## config.mk

```make
export PLATFORM = asap7
export DESIGN_NAME = wb_port_arbiter_flat
export DESIGN_NICKNAME = d
export VERILOG_FILES = /design/src/rtl/wb_port_arbiter_if.sv /design/src/rtl/wb_port_arbiter.sv /design/src/flat_wrapper.sv
export SDC_FILE = /design/constraint.sdc
export NUM_CORES = 1
export LEC_CHECK = 0
export BUFFER_PORTS_ARGS = -buffer_cell BUFx4_ASAP7_75t_R
export CAP_MARGIN = 10
export CORE_MARGIN = 1
export CORE_UTILIZATION = 55
export CORNER = WC
export DETAILED_ROUTE_END_ITERATION = 8
export GPL_ROUTABILITY_DRIVEN = 1
export GPL_TIMING_DRIVEN = 0
export PLACE_DENSITY_LB_ADDON = 0.25
export SYNTH_ARGS = -nofsm -noshare
export SYNTH_HDL_FRONTEND = slang
export SYNTH_SLANG_ARGS = --single-unit
```

## constraint.sdc

```tcl
# times in ps, capacitances in fF
create_clock -name clk -period 1420 [get_ports clk]
set_clock_uncertainty 20 [all_clocks]
set_input_delay 71 -clock clk [delete_from_list [all_inputs] [get_ports clk]]
set_output_delay 71 -clock clk [all_outputs]
set_load 1 [all_outputs]
```

## src/rtl/wb_port_arbiter_if.sv

```systemverilog
// Writeback-port bundle: pipeline and MDU producers, decode hazard queries,
// and the single register-file write port.
interface wb_port_arbiter_if;
    localparam int unsigned REG_W  = 5;
    localparam int unsigned DATA_W = 32;

    logic              pipe_valid;
    logic              pipe_regwrite;
    logic [REG_W-1:0]  pipe_rd;
    logic [DATA_W-1:0] pipe_data;
    logic              pipe_stall;

    logic              mdu_valid;
    logic [REG_W-1:0]  mdu_rd;
    logic [DATA_W-1:0] mdu_data;
    logic              mdu_ready;

    logic [REG_W-1:0]  query_rs1;
    logic [REG_W-1:0]  query_rs2;
    logic              hit_rs1;
    logic              hit_rs2;

    logic              rf_we;
    logic [REG_W-1:0]  rf_rd;
    logic [DATA_W-1:0] rf_wdata;

    // Arbiter side
    modport slave (
        input  pipe_valid, pipe_regwrite, pipe_rd, pipe_data,
        input  mdu_valid, mdu_rd, mdu_data,
        input  query_rs1, query_rs2,
        output pipe_stall, mdu_ready, hit_rs1, hit_rs2,
        output rf_we, rf_rd, rf_wdata
    );

    // Producer / consumer side
    modport master (
        output pipe_valid, pipe_regwrite, pipe_rd, pipe_data,
        output mdu_valid, mdu_rd, mdu_data,
        output query_rs1, query_rs2,
        input  pipe_stall, mdu_ready, hit_rs1, hit_rs2,
        input  rf_we, rf_rd, rf_wdata
    );
endinterface

```

## src/rtl/wb_port_arbiter.sv

```systemverilog
// Shares one register-file write port between the pipeline writeback and a
// 2-entry MDU result FIFO, with a starvation-bounded forced drain.
module wb_port_arbiter #(
    parameter int unsigned STARVE_LIMIT = 4
) (
    input  logic              clk,
    input  logic              rst,
    wb_port_arbiter_if.slave  bus
);
    localparam int unsigned REG_W    = 5;
    localparam int unsigned DATA_W   = 32;
    localparam int unsigned DEPTH    = 2;
    localparam int unsigned CNT_W    = 2;
    localparam int unsigned STARVE_W = 4;

    typedef struct packed {
        logic [REG_W-1:0]  rd;
        logic [DATA_W-1:0] data;
    } wb_entry_t;

    typedef enum logic [1:0] {
        GRANT_IDLE,
        GRANT_PIPE,
        GRANT_FIFO
    } grant_e;

    // State
    wb_entry_t             fifo_q [DEPTH];
    logic [CNT_W-1:0]      count_q;
    logic [STARVE_W-1:0]   starve_q;
    logic                  rf_we_q;
    logic [REG_W-1:0]      rf_rd_q;
    logic [DATA_W-1:0]     rf_wdata_q;

    // Next state
    wb_entry_t             fifo_d [DEPTH];
    logic [CNT_W-1:0]      count_d;
    logic [STARVE_W-1:0]   starve_d;
    logic                  rf_we_d;
    logic [REG_W-1:0]      rf_rd_d;
    logic [DATA_W-1:0]     rf_wdata_d;

    // Combinational decisions
    grant_e                grant_c;
    logic                  mdu_ready_c;
    logic                  stall_c;
    logic                  live_c;
    logic                  pop_c;
    logic                  push_keep_c;
    logic                  hit1_c;
    logic                  hit2_c;

    assign mdu_ready_c = !rst && (count_q < CNT_W'(DEPTH));
    assign stall_c     = !rst && (count_q != '0) && (starve_q == STARVE_W'(STARVE_LIMIT));
    assign live_c      = bus.pipe_valid && bus.pipe_regwrite && (bus.pipe_rd != '0) && !stall_c;

    // Writes to x0 are acknowledged but never buffered.
    assign push_keep_c = bus.mdu_valid && mdu_ready_c && (bus.mdu_rd != '0);

    // Strict-priority port grant: forced drain, live pipeline, buffered head.
    always_comb begin
        grant_c = GRANT_IDLE;
        if (stall_c) begin
            grant_c = GRANT_FIFO;
        end else if (live_c) begin
            grant_c = GRANT_PIPE;
        end else if (count_q != '0) begin
            grant_c = GRANT_FIFO;
        end
    end

    assign pop_c = (grant_c == GRANT_FIFO);

    // Hazard lookup over occupied entries; the head still hits while popping.
    always_comb begin
        hit1_c = 1'b0;
        hit2_c = 1'b0;
        for (int unsigned i = 0; i < DEPTH; i++) begin
            if (CNT_W'(i) < count_q) begin
                if ((bus.query_rs1 != '0) && (fifo_q[i].rd == bus.query_rs1)) begin
                    hit1_c = 1'b1;
                end
                if ((bus.query_rs2 != '0) && (fifo_q[i].rd == bus.query_rs2)) begin
                    hit2_c = 1'b1;
                end
            end
        end
    end

    // Next-state: write port, FIFO shift/append, starvation counter.
    always_comb begin
        fifo_d     = fifo_q;
        count_d    = count_q;
        starve_d   = starve_q;
        rf_we_d    = 1'b0;
        rf_rd_d    = rf_rd_q;
        rf_wdata_d = rf_wdata_q;

        unique case (grant_c)
            GRANT_PIPE: begin
                rf_we_d    = 1'b1;
                rf_rd_d    = bus.pipe_rd;
                rf_wdata_d = bus.pipe_data;
            end
            GRANT_FIFO: begin
                rf_we_d    = 1'b1;
                rf_rd_d    = fifo_q[0].rd;
                rf_wdata_d = fifo_q[0].data;
            end
            default: ;
        endcase

        if (pop_c) begin
            fifo_d[0] = fifo_q[1];
            count_d   = count_q - CNT_W'(1);
        end

        // After any pop the occupancy is 0 or 1, so bit 0 is the free slot.
        if (push_keep_c) begin
            fifo_d[count_d[0]] = '{rd: bus.mdu_rd, data: bus.mdu_data};
            count_d            = count_d + CNT_W'(1);
        end

        if ((count_q == '0) || pop_c) begin
            starve_d = '0;
        end else begin
            starve_d = starve_q + STARVE_W'(1);
        end
    end

    always_ff @(posedge clk) begin
        if (rst) begin
            for (int unsigned i = 0; i < DEPTH; i++) begin
                fifo_q[i] <= '0;
            end
            count_q    <= '0;
            starve_q   <= '0;
            rf_we_q    <= 1'b0;
            rf_rd_q    <= '0;
            rf_wdata_q <= '0;
        end else begin
            fifo_q     <= fifo_d;
            count_q    <= count_d;
            starve_q   <= starve_d;
            rf_we_q    <= rf_we_d;
            rf_rd_q    <= rf_rd_d;
            rf_wdata_q <= rf_wdata_d;
        end
    end

    assign bus.mdu_ready  = mdu_ready_c;
    assign bus.pipe_stall = stall_c;
    assign bus.hit_rs1    = !rst && hit1_c;
    assign bus.hit_rs2    = !rst && hit2_c;
    assign bus.rf_we      = rf_we_q;
    assign bus.rf_rd      = rf_rd_q;
    assign bus.rf_wdata   = rf_wdata_q;

endmodule

```

## src/flat_wrapper.sv

```systemverilog
// flat-port wrapper written by rule: the top's interface ports become plain ports
module wb_port_arbiter_flat 
#(
    parameter int unsigned STARVE_LIMIT = 4
)
  (clk, rst, bus_pipe_valid, bus_pipe_regwrite, bus_pipe_rd, bus_pipe_data, bus_mdu_valid, bus_mdu_rd, bus_mdu_data, bus_query_rs1, bus_query_rs2, bus_pipe_stall, bus_mdu_ready, bus_hit_rs1, bus_hit_rs2, bus_rf_we, bus_rf_rd, bus_rf_wdata);
  wb_port_arbiter_if bus_i ();
  input  logic clk;
  input  logic rst;
  input wire logic [$bits(bus_i.pipe_valid)-1:0] bus_pipe_valid;
  input wire logic [$bits(bus_i.pipe_regwrite)-1:0] bus_pipe_regwrite;
  input wire logic [$bits(bus_i.pipe_rd)-1:0] bus_pipe_rd;
  input wire logic [$bits(bus_i.pipe_data)-1:0] bus_pipe_data;
  input wire logic [$bits(bus_i.mdu_valid)-1:0] bus_mdu_valid;
  input wire logic [$bits(bus_i.mdu_rd)-1:0] bus_mdu_rd;
  input wire logic [$bits(bus_i.mdu_data)-1:0] bus_mdu_data;
  input wire logic [$bits(bus_i.query_rs1)-1:0] bus_query_rs1;
  input wire logic [$bits(bus_i.query_rs2)-1:0] bus_query_rs2;
  output wire logic [$bits(bus_i.pipe_stall)-1:0] bus_pipe_stall;
  output wire logic [$bits(bus_i.mdu_ready)-1:0] bus_mdu_ready;
  output wire logic [$bits(bus_i.hit_rs1)-1:0] bus_hit_rs1;
  output wire logic [$bits(bus_i.hit_rs2)-1:0] bus_hit_rs2;
  output wire logic [$bits(bus_i.rf_we)-1:0] bus_rf_we;
  output wire logic [$bits(bus_i.rf_rd)-1:0] bus_rf_rd;
  output wire logic [$bits(bus_i.rf_wdata)-1:0] bus_rf_wdata;
  assign bus_i.pipe_valid = bus_pipe_valid;
  assign bus_i.pipe_regwrite = bus_pipe_regwrite;
  assign bus_i.pipe_rd = bus_pipe_rd;
  assign bus_i.pipe_data = bus_pipe_data;
  assign bus_i.mdu_valid = bus_mdu_valid;
  assign bus_i.mdu_rd = bus_mdu_rd;
  assign bus_i.mdu_data = bus_mdu_data;
  assign bus_i.query_rs1 = bus_query_rs1;
  assign bus_i.query_rs2 = bus_query_rs2;
  assign bus_pipe_stall = bus_i.pipe_stall;
  assign bus_mdu_ready = bus_i.mdu_ready;
  assign bus_hit_rs1 = bus_i.hit_rs1;
  assign bus_hit_rs2 = bus_i.hit_rs2;
  assign bus_rf_we = bus_i.rf_we;
  assign bus_rf_rd = bus_i.rf_rd;
  assign bus_rf_wdata = bus_i.rf_wdata;
  wb_port_arbiter #(.STARVE_LIMIT(STARVE_LIMIT)) u_core (.clk(clk), .rst(rst), .bus(bus_i));
endmodule
```

==> flow_summary.toml, run 1 <==
[run_status]
outcome = "completed"

[placement]
place_area_um2 = 111
routabilityCongestion = 0.557
dp.final_hpwl_um = 1510
port_buffers = 130

[pwr]
leakage_nw = 1830
cellPowerDensity_mw_per_mm2 = 1950
max-vdd-ir-drop_mv = 0.674

[setup_path]
reg2reg_slack_ps = 911
worstPathArrival_ps = 483
worstPathRequired_ps = 1329
end_kind = "output pin"
cp-start-kind = "register"
r2r_start = "u_core.count_q[1]"
regToRegEndpoint = "u_core.fifo_q[51]"
worstRegToRegCells = 8
crit_fanout = 10
crit_type = "register to output pin"

[floorplanning]
core_region_area_um2 = 170
die_y_um = 15.2
io_pins = 131
die_area_um2 = 230
rows = 48
die_w_um = 15.2
initial_core_util = 0.560

[drt]
wl_per_cell_um = 1.95
dr.pass1.iters = 4
viasPerCell = 6.82
drc = 0
routed_wl_um = 1970
drtIter0Drc = 97
vias = 6862
ant_nets = 0

[clocking]
cts_root_buf = "BUFx4"
postCtsResizedCells = 0
clk_path_buf_depth = 2
clk_latency_ps = 123
cts_made_buffers = 17
clk_pin_slew_ps = 22
cts_tree = "built"
h-tree-depth = 4
cts.sinks = 118

[final_layout]
multi_input_comb_area_um2 = 47.6
diodes = 0
fin_area_um2 = 121
area_growth_syn_to_layout_pct = 27.3
fillers = 800
drive_above_1_share = 0.544
seq_area_um2 = 34.4
nNetsFinal = 986

[global_route]
grt_first_pass_wirelength_um = 3160
grt_pass1_vias = 6788
gr-total-overflow = 0
grt_start_max_net_pins = 17
grt.total_usage = 0.106

[synthesis]
yosysSeqAreaShare = 0.361
synth_cell_types = 30
ys_warn_count = 1
synth_nets = 789
syn_area_per_cell_um2 = 0.136
yosys_register_bits = 118
synth_area_um2 = 95.3
syn_inst = 700

[sta]
fin_crit_sh = 0.404
setup_viol = 0
tns_ps = 0
slew_violations = 0
period_needed_ps = 574
worst_slew_pin_slew_ps = 100
maxSlewHeadroom = 0.687
hold_viol_final = 0
fmax_ghz = 1.74
rsz0062_at_grt = "no"

[hold_path]
holdPathStages = 4
holdCritStartpoint = "bus_pipe_data[0]"
worst_hold_path.endpoint = "u_core.bus.rf_wdata[0]"
hp-class = "input pin to register"

[run]
drv_cap = 0
==> critical path, cell delays in order (launching register included) <==
cell and delay [ps]:
DFFHQNx1 96, BUFx2 64, AOI21x1 21, OA211x2 60, OA211x2 49, BUFx2 30
BUFx4 38
==> worst max path at each step <==
stage	to	startpoint	depth (start not counted)
floorplan	u_core.fifo_q[37]	u_core.count_q[1]	9
global placement	u_core.fifo_q[3]	bus_pipe_rd[0]	9
detailed placement	u_core.fifo_q[7]	bus_pipe_rd[0]	9
CTS	bus_hit_rs2	u_core.count_q[1]	6
global route	bus_hit_rs2	u_core.count_q[1]	6
finish	bus_hit_rs2	u_core.count_q[1]	6
==> registers in the layout, summed over array words and instances (netlist names) <==
register / count
u_core.starve_q: 4
u_core.bus.rf_wdata: 32
u_core.bus.rf_we: 1
u_core.fifo_q: 74
u_core.bus.rf_rd: 5
u_core.count_q: 2
==> cells by family (layout without fill, tap and decap cells) <==
kind of cell | after synthesis | count (layout) | synth area share
AND/OR/NAND/NOR | 153 | 153 | 0.162
AO/OA/AOI/OAI | 234 | 234 | 0.302
buffers and inverters | 174 | 384 | 0.140
XOR/XNOR | 21 | 21 | 0.0353
flip-flops | 118 | 118 | 0.361
==> cell usage after synthesis, drive strengths merged <==
master / instances / share of area
AOI21: 2 / 0.0024
INV: 76 / 0.036
AO22: 1 / 0.0014
BUF: 98 / 0.10
DFFHQN: 118 / 0.36
OAI21: 3 / 0.0037
NAND2: 40 / 0.037
OA211: 40 / 0.049
OAI22: 32 / 0.049
OA31: 2 / 0.0046
AO21: 33 / 0.030
AOI211: 42 / 0.077
OR5: 5 / 0.0061
OR3: 4 / 0.0037
AND3: 53 / 0.049
AND2: 41 / 0.052
AND4: 4 / 0.0043
AND5: 3 / 0.0037
NAND3: 2 / 0.0047
OA21: 79 / 0.085
XOR2: 21 / 0.035
OR2: 1 / 0.00092
==> cell usage in the layout (no fill, tap or decap), types with 24 or more instances in the layout <==
cell type	count
AND2x4	24
AND3x1	53
AO21x1	33
AOI211x1	42
BUFx2	96
BUFx3	37
BUFx4	131
DFFHQNx1	118
INVx1	75
NAND2x1	39
OA211x2	40
OA21x2	79
OAI22x1	32
==> power by group <==
group	internal, mW	total (mW)	switching, mW
Sequential	0.0844	0.0879	0.00321
Combinational	0.0250	0.0437	0.0173
Clock	0.0720	0.105	0.0330
Total	0.181	0.237	0.0535
==> cell type report <==
| class | count | share of cell area |
|---|---|---|
| plain buffers | 98 | 0.0815 |
| clock buffers | 27 | 0.0501 |
| clock inverters | 5 | 0.00336 |
| inverters | 76 | 0.0282 |
| multi-input cells | 408 | 0.392 |
| flip-flops and latches | 118 | 0.284 |
| well taps | 96 | 0.0231 |
| repair buffers | 178 | 0.138 |
==> stage by stage <==
stage / std cells / setup slack (ps) / util / power (mW) / hold WS [ps]
5_1_grt: 1006 / 834 / 0.713 / 0.242 / 0.120
3_3_place_gp: 926 / 913 / 0.655 / 0.132 / 56.1
4_1_cts: 992 / 845 / 0.707 / 0.237 / 0.00747
3_5_place_dp: 926 / 907 / 0.655 / 0.132 / 56.9
2_1_floorplan: 700 / 949 / - / 0.119 / 54.3
6_report: 1006 / 846 / 0.713 / 0.237 / 5.30
==> timing repair <==
action	4_1_cts	5_1_grt
hold endpoints to repair	37	14
setup buffers	0	0
hold buffers	34	14
==> layer usage <==
| layer | wire length (um) | share of wire | track usage | vias to the layer above |
|---|---|---|---|---|
| M6 | 0 | 0 | 0 | 0 |
| M2 | 716 | 0.36 | 0.224 | 3619 |
| M3 | 984 | 0.50 | 0.221 | 373 |
| M5 | 87 | 0.044 | 0.0377 | 0 |
| M7 | 0 | 0 | 0 | - |
| M4 | 176 | 0.090 | 0.0338 | 98 |
| M1 | - | - | - | 2772 |
No activity file was read; power rests on OpenSTA's default activity.
==> run 2, diff against run 1 <==
--- a/config.mk
+++ b/config.mk
@@ -8,7 +8,7 @@
 export BUFFER_PORTS_ARGS = -buffer_cell BUFx4_ASAP7_75t_R
 export CAP_MARGIN = 10
 export CORE_MARGIN = 1
-export CORE_UTILIZATION = 55
+export CORE_UTILIZATION = 52
 export CORNER = WC
 export DETAILED_ROUTE_END_ITERATION = 8
 export GPL_ROUTABILITY_DRIVEN = 1
==> constraint.sdc (replaced) <==
# times in ps, capacitances in fF
create_clock -name clk -period 470 [get_ports clk]
set_clock_uncertainty 20 [all_clocks]
set_input_delay 23.5 -clock clk [delete_from_list [all_inputs] [get_ports clk]]
set_output_delay 23.5 -clock clk [all_outputs]
set_load 1 [all_outputs]
==> flow_summary.toml, run 2 (synthesized netlist as in run 1, its figures left out) <==
[drt]
drtIter0Drc = 122
wl_per_cell_um = 1.99
dr.pass1.iters = 4
viasPerCell = 6.68
routed_wl_um = 2340
ant_nets = 0
drc = 0
vias = 7840

[clocking]
h-tree-depth = 4
cts_made_buffers = 17
cts_tree = "built"
clk_path_buf_depth = 2
cts.sinks = 118
clk_latency_ps = 124
cts_root_buf = "BUFx4"
clk_pin_slew_ps = 22

[final_layout]
drive_above_1_share = 0.624
largest_register = "u_core.fifo_q"
final_common_cell = "BUFx2"
largest_reg_flops = 74
area_growth_syn_to_layout_pct = 45.0
nNetsFinal = 1152
diodes = 0
layout_common_cells = "BUFx2, BUFx4, DFFHQNx1"
fin_area_um2 = 138
fillers = 740

[setup_path]
cp-start-kind = "register"
cp_common_cell = "BUFx6f"
crit_type = "register to register"
worstPathRequired_ps = 563
end_kind = "register"
crit_fanout = 4
critPathBufInv = 5
cp_top_family = "buffers and inverters"
timing.critical_path.cells = "AND2x4, OR5x1, BUFx6f, BUFx12f, NAND3x2, BUFx6f, BUFx12f, BUFx6f, NAND2x1, OA211x2"
cpPeakStageDelay_ps = 96
cpMaxStageDelayCell = "DFFHQNx1"
worstPathArrival_ps = 577

[floorplanning]
core_region_area_um2 = 179
initial_core_util = 0.533
io_pins = 131
die_y_um = 15.5
die_area_um2 = 241
die_w_um = 15.5
rows = 49

[hold_path]
hp-class = "input pin to register"

[sta]
period_needed_ps = 484
fin_ws_ps = -13.9
fin_crit_sh = 1.03
setup_viol = 27
tns_ps = -215
fin_hold_ws_ps = 3.66
fmax_ghz = 2.07
worst_slew_pin_slew_ps = 92.9
hold_viol_final = 0
maxSlewHeadroom = 0.710
rsz0062_at_grt = "yes"
slew_violations = 0

[placement]
place_area_um2 = 111
routabilityCongestion = 0.567
port_buffers = 130
dp.final_hpwl_um = 1550

[global_route]
grt_pass1_vias = 7642
grt.total_usage = 0.116
gr-total-overflow = 0
grt_first_pass_wirelength_um = 3660
grt_start_max_net_pins = 17

[run_status]
violations = "negative setup slack"
outcome = "finished, violations left"

[run]
drv_cap = 0

[pwr]
leakage_nw = 2130
max-vdd-ir-drop_mv = 2.55
cellPowerDensity_mw_per_mm2 = 5270
## run 2: cell count changes in the layout (fill, tap and decap cells not counted), moves of 2 or more
cell     delta
BUFx12f    +16
INVx5       +2
NAND2x1    -10
BUFx10      -2
BUFx3      -23
BUFx4f      +3
BUFx6f     +22
NAND2x2    +10
BUFx2     +151
## run 2: timing repair
action,4_1_cts,5_1_grt
hold buffers,193,23
gates resized for setup,59,67
pin swaps,13,15
cloned,7,4
hold endpoints to repair,116,20
setup endpoints to repair,78,107
setup buffers,27,6
## run 2: worst min-delay path: stages
cell and delay (ps):
BUFx2 23, BUFx4 37, BUFx2 28, INVx1 12, OA21x2 32, OAI22x1 12
## run 2: area by class of cell
cell class / instances / area (um^2) / area share
plain buffers: 56 / 8.44 / 0.0611
clock buffers: 26 / 5.74 / 0.0416
clock inverters: 6 / 0.496 / 0.00359
inverters: 76 / 3.43 / 0.0248
multi-input cells: 408 / 48.1 / 0.348
flip-flops and latches: 118 / 34.4 / 0.249
well taps: 98 / 2.86 / 0.0207
repair buffers: 386 / 34.7 / 0.251
## run 2: per-layer routing
layer	GRT usage	wire length, um	vias up
M6	0	0	0
M2	0.244	835	4144
M3	0.247	1200	496
M1	-	-	3104
M4	0.0341	212	94
M7	0	0	-
M5	0.0385	92	2
## run 2: worst paths after layout
| check | from | to | slack, ps | depth (start not counted) |
|---|---|---|---|---|
| worst max register to register | u_core.count_q[1] | u_core.fifo_q[10] | -14 | 10 |
| worst min-delay path | bus_pipe_data[22] | u_core.bus.rf_wdata[22] | 4 | 6 |
| worst min register to register | u_core.bus.rf_wdata[10] | u_core.bus.rf_wdata[10] | 57 | 1 |
| worst max-delay path | u_core.count_q[1] | u_core.fifo_q[10] | -14 | 10 |
## run 2: where the power goes
group | total [mW] | leakage [nW] | internal, mW | switching [mW]
clock network | 0.308 | 128 | 0.206 | 0.102
logic | 0.155 | 1690 | 0.0943 | 0.0594
registers | 0.265 | 312 | 0.255 | 0.0101
total | 0.729 | 2130 | 0.556 | 0.171
## run 2: stage by stage
step	power [mW]	utilization	instances	worst slack, ps
3_3_place_gp	0.394	0.624	928	-35.2
2_1_floorplan	0.357	-	700	-1.02
6_report	0.729	0.774	1174	-13.9
5_1_grt	0.744	0.774	1174	-28.1
4_1_cts	0.722	0.751	1155	-15.9
3_5_place_dp	0.396	0.624	928	-36.0
==> run 3, diff against run 2 <==
--- a/config.mk
+++ b/config.mk
@@ -5,12 +5,12 @@
 export SDC_FILE = /design/constraint.sdc
 export NUM_CORES = 1
 export LEC_CHECK = 0
-export BUFFER_PORTS_ARGS = -buffer_cell BUFx4_ASAP7_75t_R
 export CAP_MARGIN = 10
 export CORE_MARGIN = 1
-export CORE_UTILIZATION = 52
+export CORE_UTILIZATION = 55
 export CORNER = WC
 export DETAILED_ROUTE_END_ITERATION = 8
+export DONT_BUFFER_PORTS = 1
 export GPL_ROUTABILITY_DRIVEN = 1
 export GPL_TIMING_DRIVEN = 0
 export PLACE_DENSITY_LB_ADDON = 0.25
==> constraint.sdc (replaced) <==
# times in ps, capacitances in fF
create_clock -name clk -period 610 [get_ports clk]
set_clock_uncertainty 20 [all_clocks]
set_input_delay 30.5 -clock clk [delete_from_list [all_inputs] [get_ports clk]]
set_output_delay 30.5 -clock clk [all_outputs]
set_load 1 [all_outputs]
==> flow_summary.toml, run 3 (synthesized netlist as in run 1, its figures left out) <==
[drt]
drc = 0
wl_per_cell_um = 2.03
viasPerCell = 6.82
routed_wl_um = 2390
m2_length_um = 807
route.top_layer_used = "M5"
ant_nets = 0
wl_m3_um = 1230
vias = 8014
dr.pass1.iters = 4
drtIter0Drc = 110
route.m4.wl_um = 242

[floorplanning]
die_area_um2 = 230
io_pins = 131
rows = 48
initial_core_util = 0.560
die_w_um = 15.2
die_y_um = 15.2
core_region_area_um2 = 170

[final_layout]
largest_reg_flops = 74
largest_register = "u_core.fifo_q"
final_common_cell = "BUFx2"
final_core_util = 0.761
area_growth_syn_to_layout_pct = 35.9
nNetsFinal = 1155
diodes = 0
layout_common_cells = "BUFx2, DFFHQNx1, OA21x2"
drive_above_1_share = 0.615

[clocking]
cts.sinks = 118
cts_root_buf = "BUFx4"
clk_latency_ps = 124
cts_hold_buffers = 166
postCtsResizedCells = 0
cts_tree = "built"
h-tree-depth = 4
clk_pin_slew_ps = 22
cts_made_buffers = 17
postCtsSetupBuffers = 0
clk_path_buf_depth = 2

[setup_path]
cp_top_family = "buffers and inverters"
cpPeakStageDelay_ps = 98
reg2reg_slack_ps = 55
cpMaxStageDelayCell = "DFFHQNx1"
r2r_start = "u_core.count_q[1]"
timing.critical_path.cells = "AND2x4, OR5x1, BUFx6f, INVx8, OA31x2, BUFx12f, BUFx12f, AND2x4, BUFx2, OA21x2, BUFx2"
critPathBufInv = 6
worstPathArrival_ps = 637
worstRegToRegCells = 11
end_kind = "register"
worstPathRequired_ps = 692
cp-start-kind = "register"
crit_type = "register to register"
crit_fanout = 10
crit_cells = 11
critPathLaunch = "u_core.count_q[1]"
regToRegEndpoint = "u_core.fifo_q[52]"

[sta]
rsz0062_at_grt = "no"
tns_ps = 0
hold_viol_final = 0
fin_crit_sh = 0.909
setup_viol = 0
maxSlewHeadroom = 0.699
fin_ws_ps = 55.2
slew_violations = 0
fmax_ghz = 1.80
worst_slew_pin_slew_ps = 96.4
period_needed_ps = 555
fin_hold_ws_ps = 11.6

[placement]
routabilityCongestion = 0.565
place_ws_ps = 103
dp.final_hpwl_um = 1490
port_buffers = 0

[hold_path]
worst_hold_path.endpoint = "u_core.bus.rf_wdata[13]"
hp-class = "input pin to register"
holdCritStartpoint = "bus_pipe_data[13]"
holdPathStages = 7

[pwr]
combPwrFrac = 0.203
switching_share = 0.242
p_int_uw = 413
p_sw_uw = 133
leakage_nw = 1910
p_seq_frac = 0.374
max-vdd-ir-drop_mv = 1.74
p_clk_frac = 0.424
cellPowerDensity_mw_per_mm2 = 4230

[global_route]
grt.total_usage = 0.116
grt_first_pass_wirelength_um = 3400
grt_start_max_net_pins = 17
gr-total-overflow = 0
grt_pass1_vias = 7032

[run_status]
outcome = "completed"

[run]
drv_cap = 0
run 3: cell type report:
cell class | instances | area (um^2)
Fill cell | 717 | 40.6
Clock inverter | 6 | 0.510
Inverter | 76 | 3.43
Clock buffer | 26 | 5.55
Tap cell | 96 | 2.80
Sequential cell | 118 | 34.4
Timing Repair Buffer | 347 | 25.3
Multi-Input combinational cell | 408 | 47.6
Buffer | 98 | 9.89
run 3: per-stage QoR:
step,std cells,instance area (um^2),power (mW)
detailed placement,796,98.1,0.283
CTS,994,116,0.528
global route,1175,129,0.560
global placement,796,98.1,0.282
finish,1175,129,0.548
floorplan,700,95.3,0.275
run 3: worst max path at each step:
stage | slack (ps) | endpoint
global placement | 108 | u_core.fifo_q[50]
global route | 49 | u_core.fifo_q[71]
finish | 55 | u_core.fifo_q[52]
CTS | 65 | u_core.fifo_q[46]
floorplan | 139 | u_core.fifo_q[37]
detailed placement | 103 | u_core.fifo_q[52]
run 3: power groups by stage:
| stage | clock network, mW | registers [mW] | logic, mW |
|---|---|---|---|
| detailed placement | 0 | 0.210 | 0.0733 |
| finish | 0.232 | 0.205 | 0.111 |
| global placement | 0 | 0.210 | 0.0722 |
| CTS | 0.232 | 0.204 | 0.0913 |
| floorplan | 0 | 0.209 | 0.0664 |
| global route | 0.239 | 0.205 | 0.116 |
run 3: per-layer routing:
layer / vias up / track usage
M5: 0 / 0.0530
M3: 571 / 0.241
M1: 3110 / -
M4: 123 / 0.0373
M6: 0 / 0
M2: 4210 / 0.236
M7: - / 0
run 3: worst reg2reg max path, stage by stage (launching register included):
cell and delay (ps):
DFFHQNx1 98, AND2x4 46, OR5x1 77, BUFx6f 43
INVx8 17, OA31x2 49, BUFx12f 38, BUFx12f 35
AND2x4 31, BUFx2 24, OA21x2 30, BUFx2 25
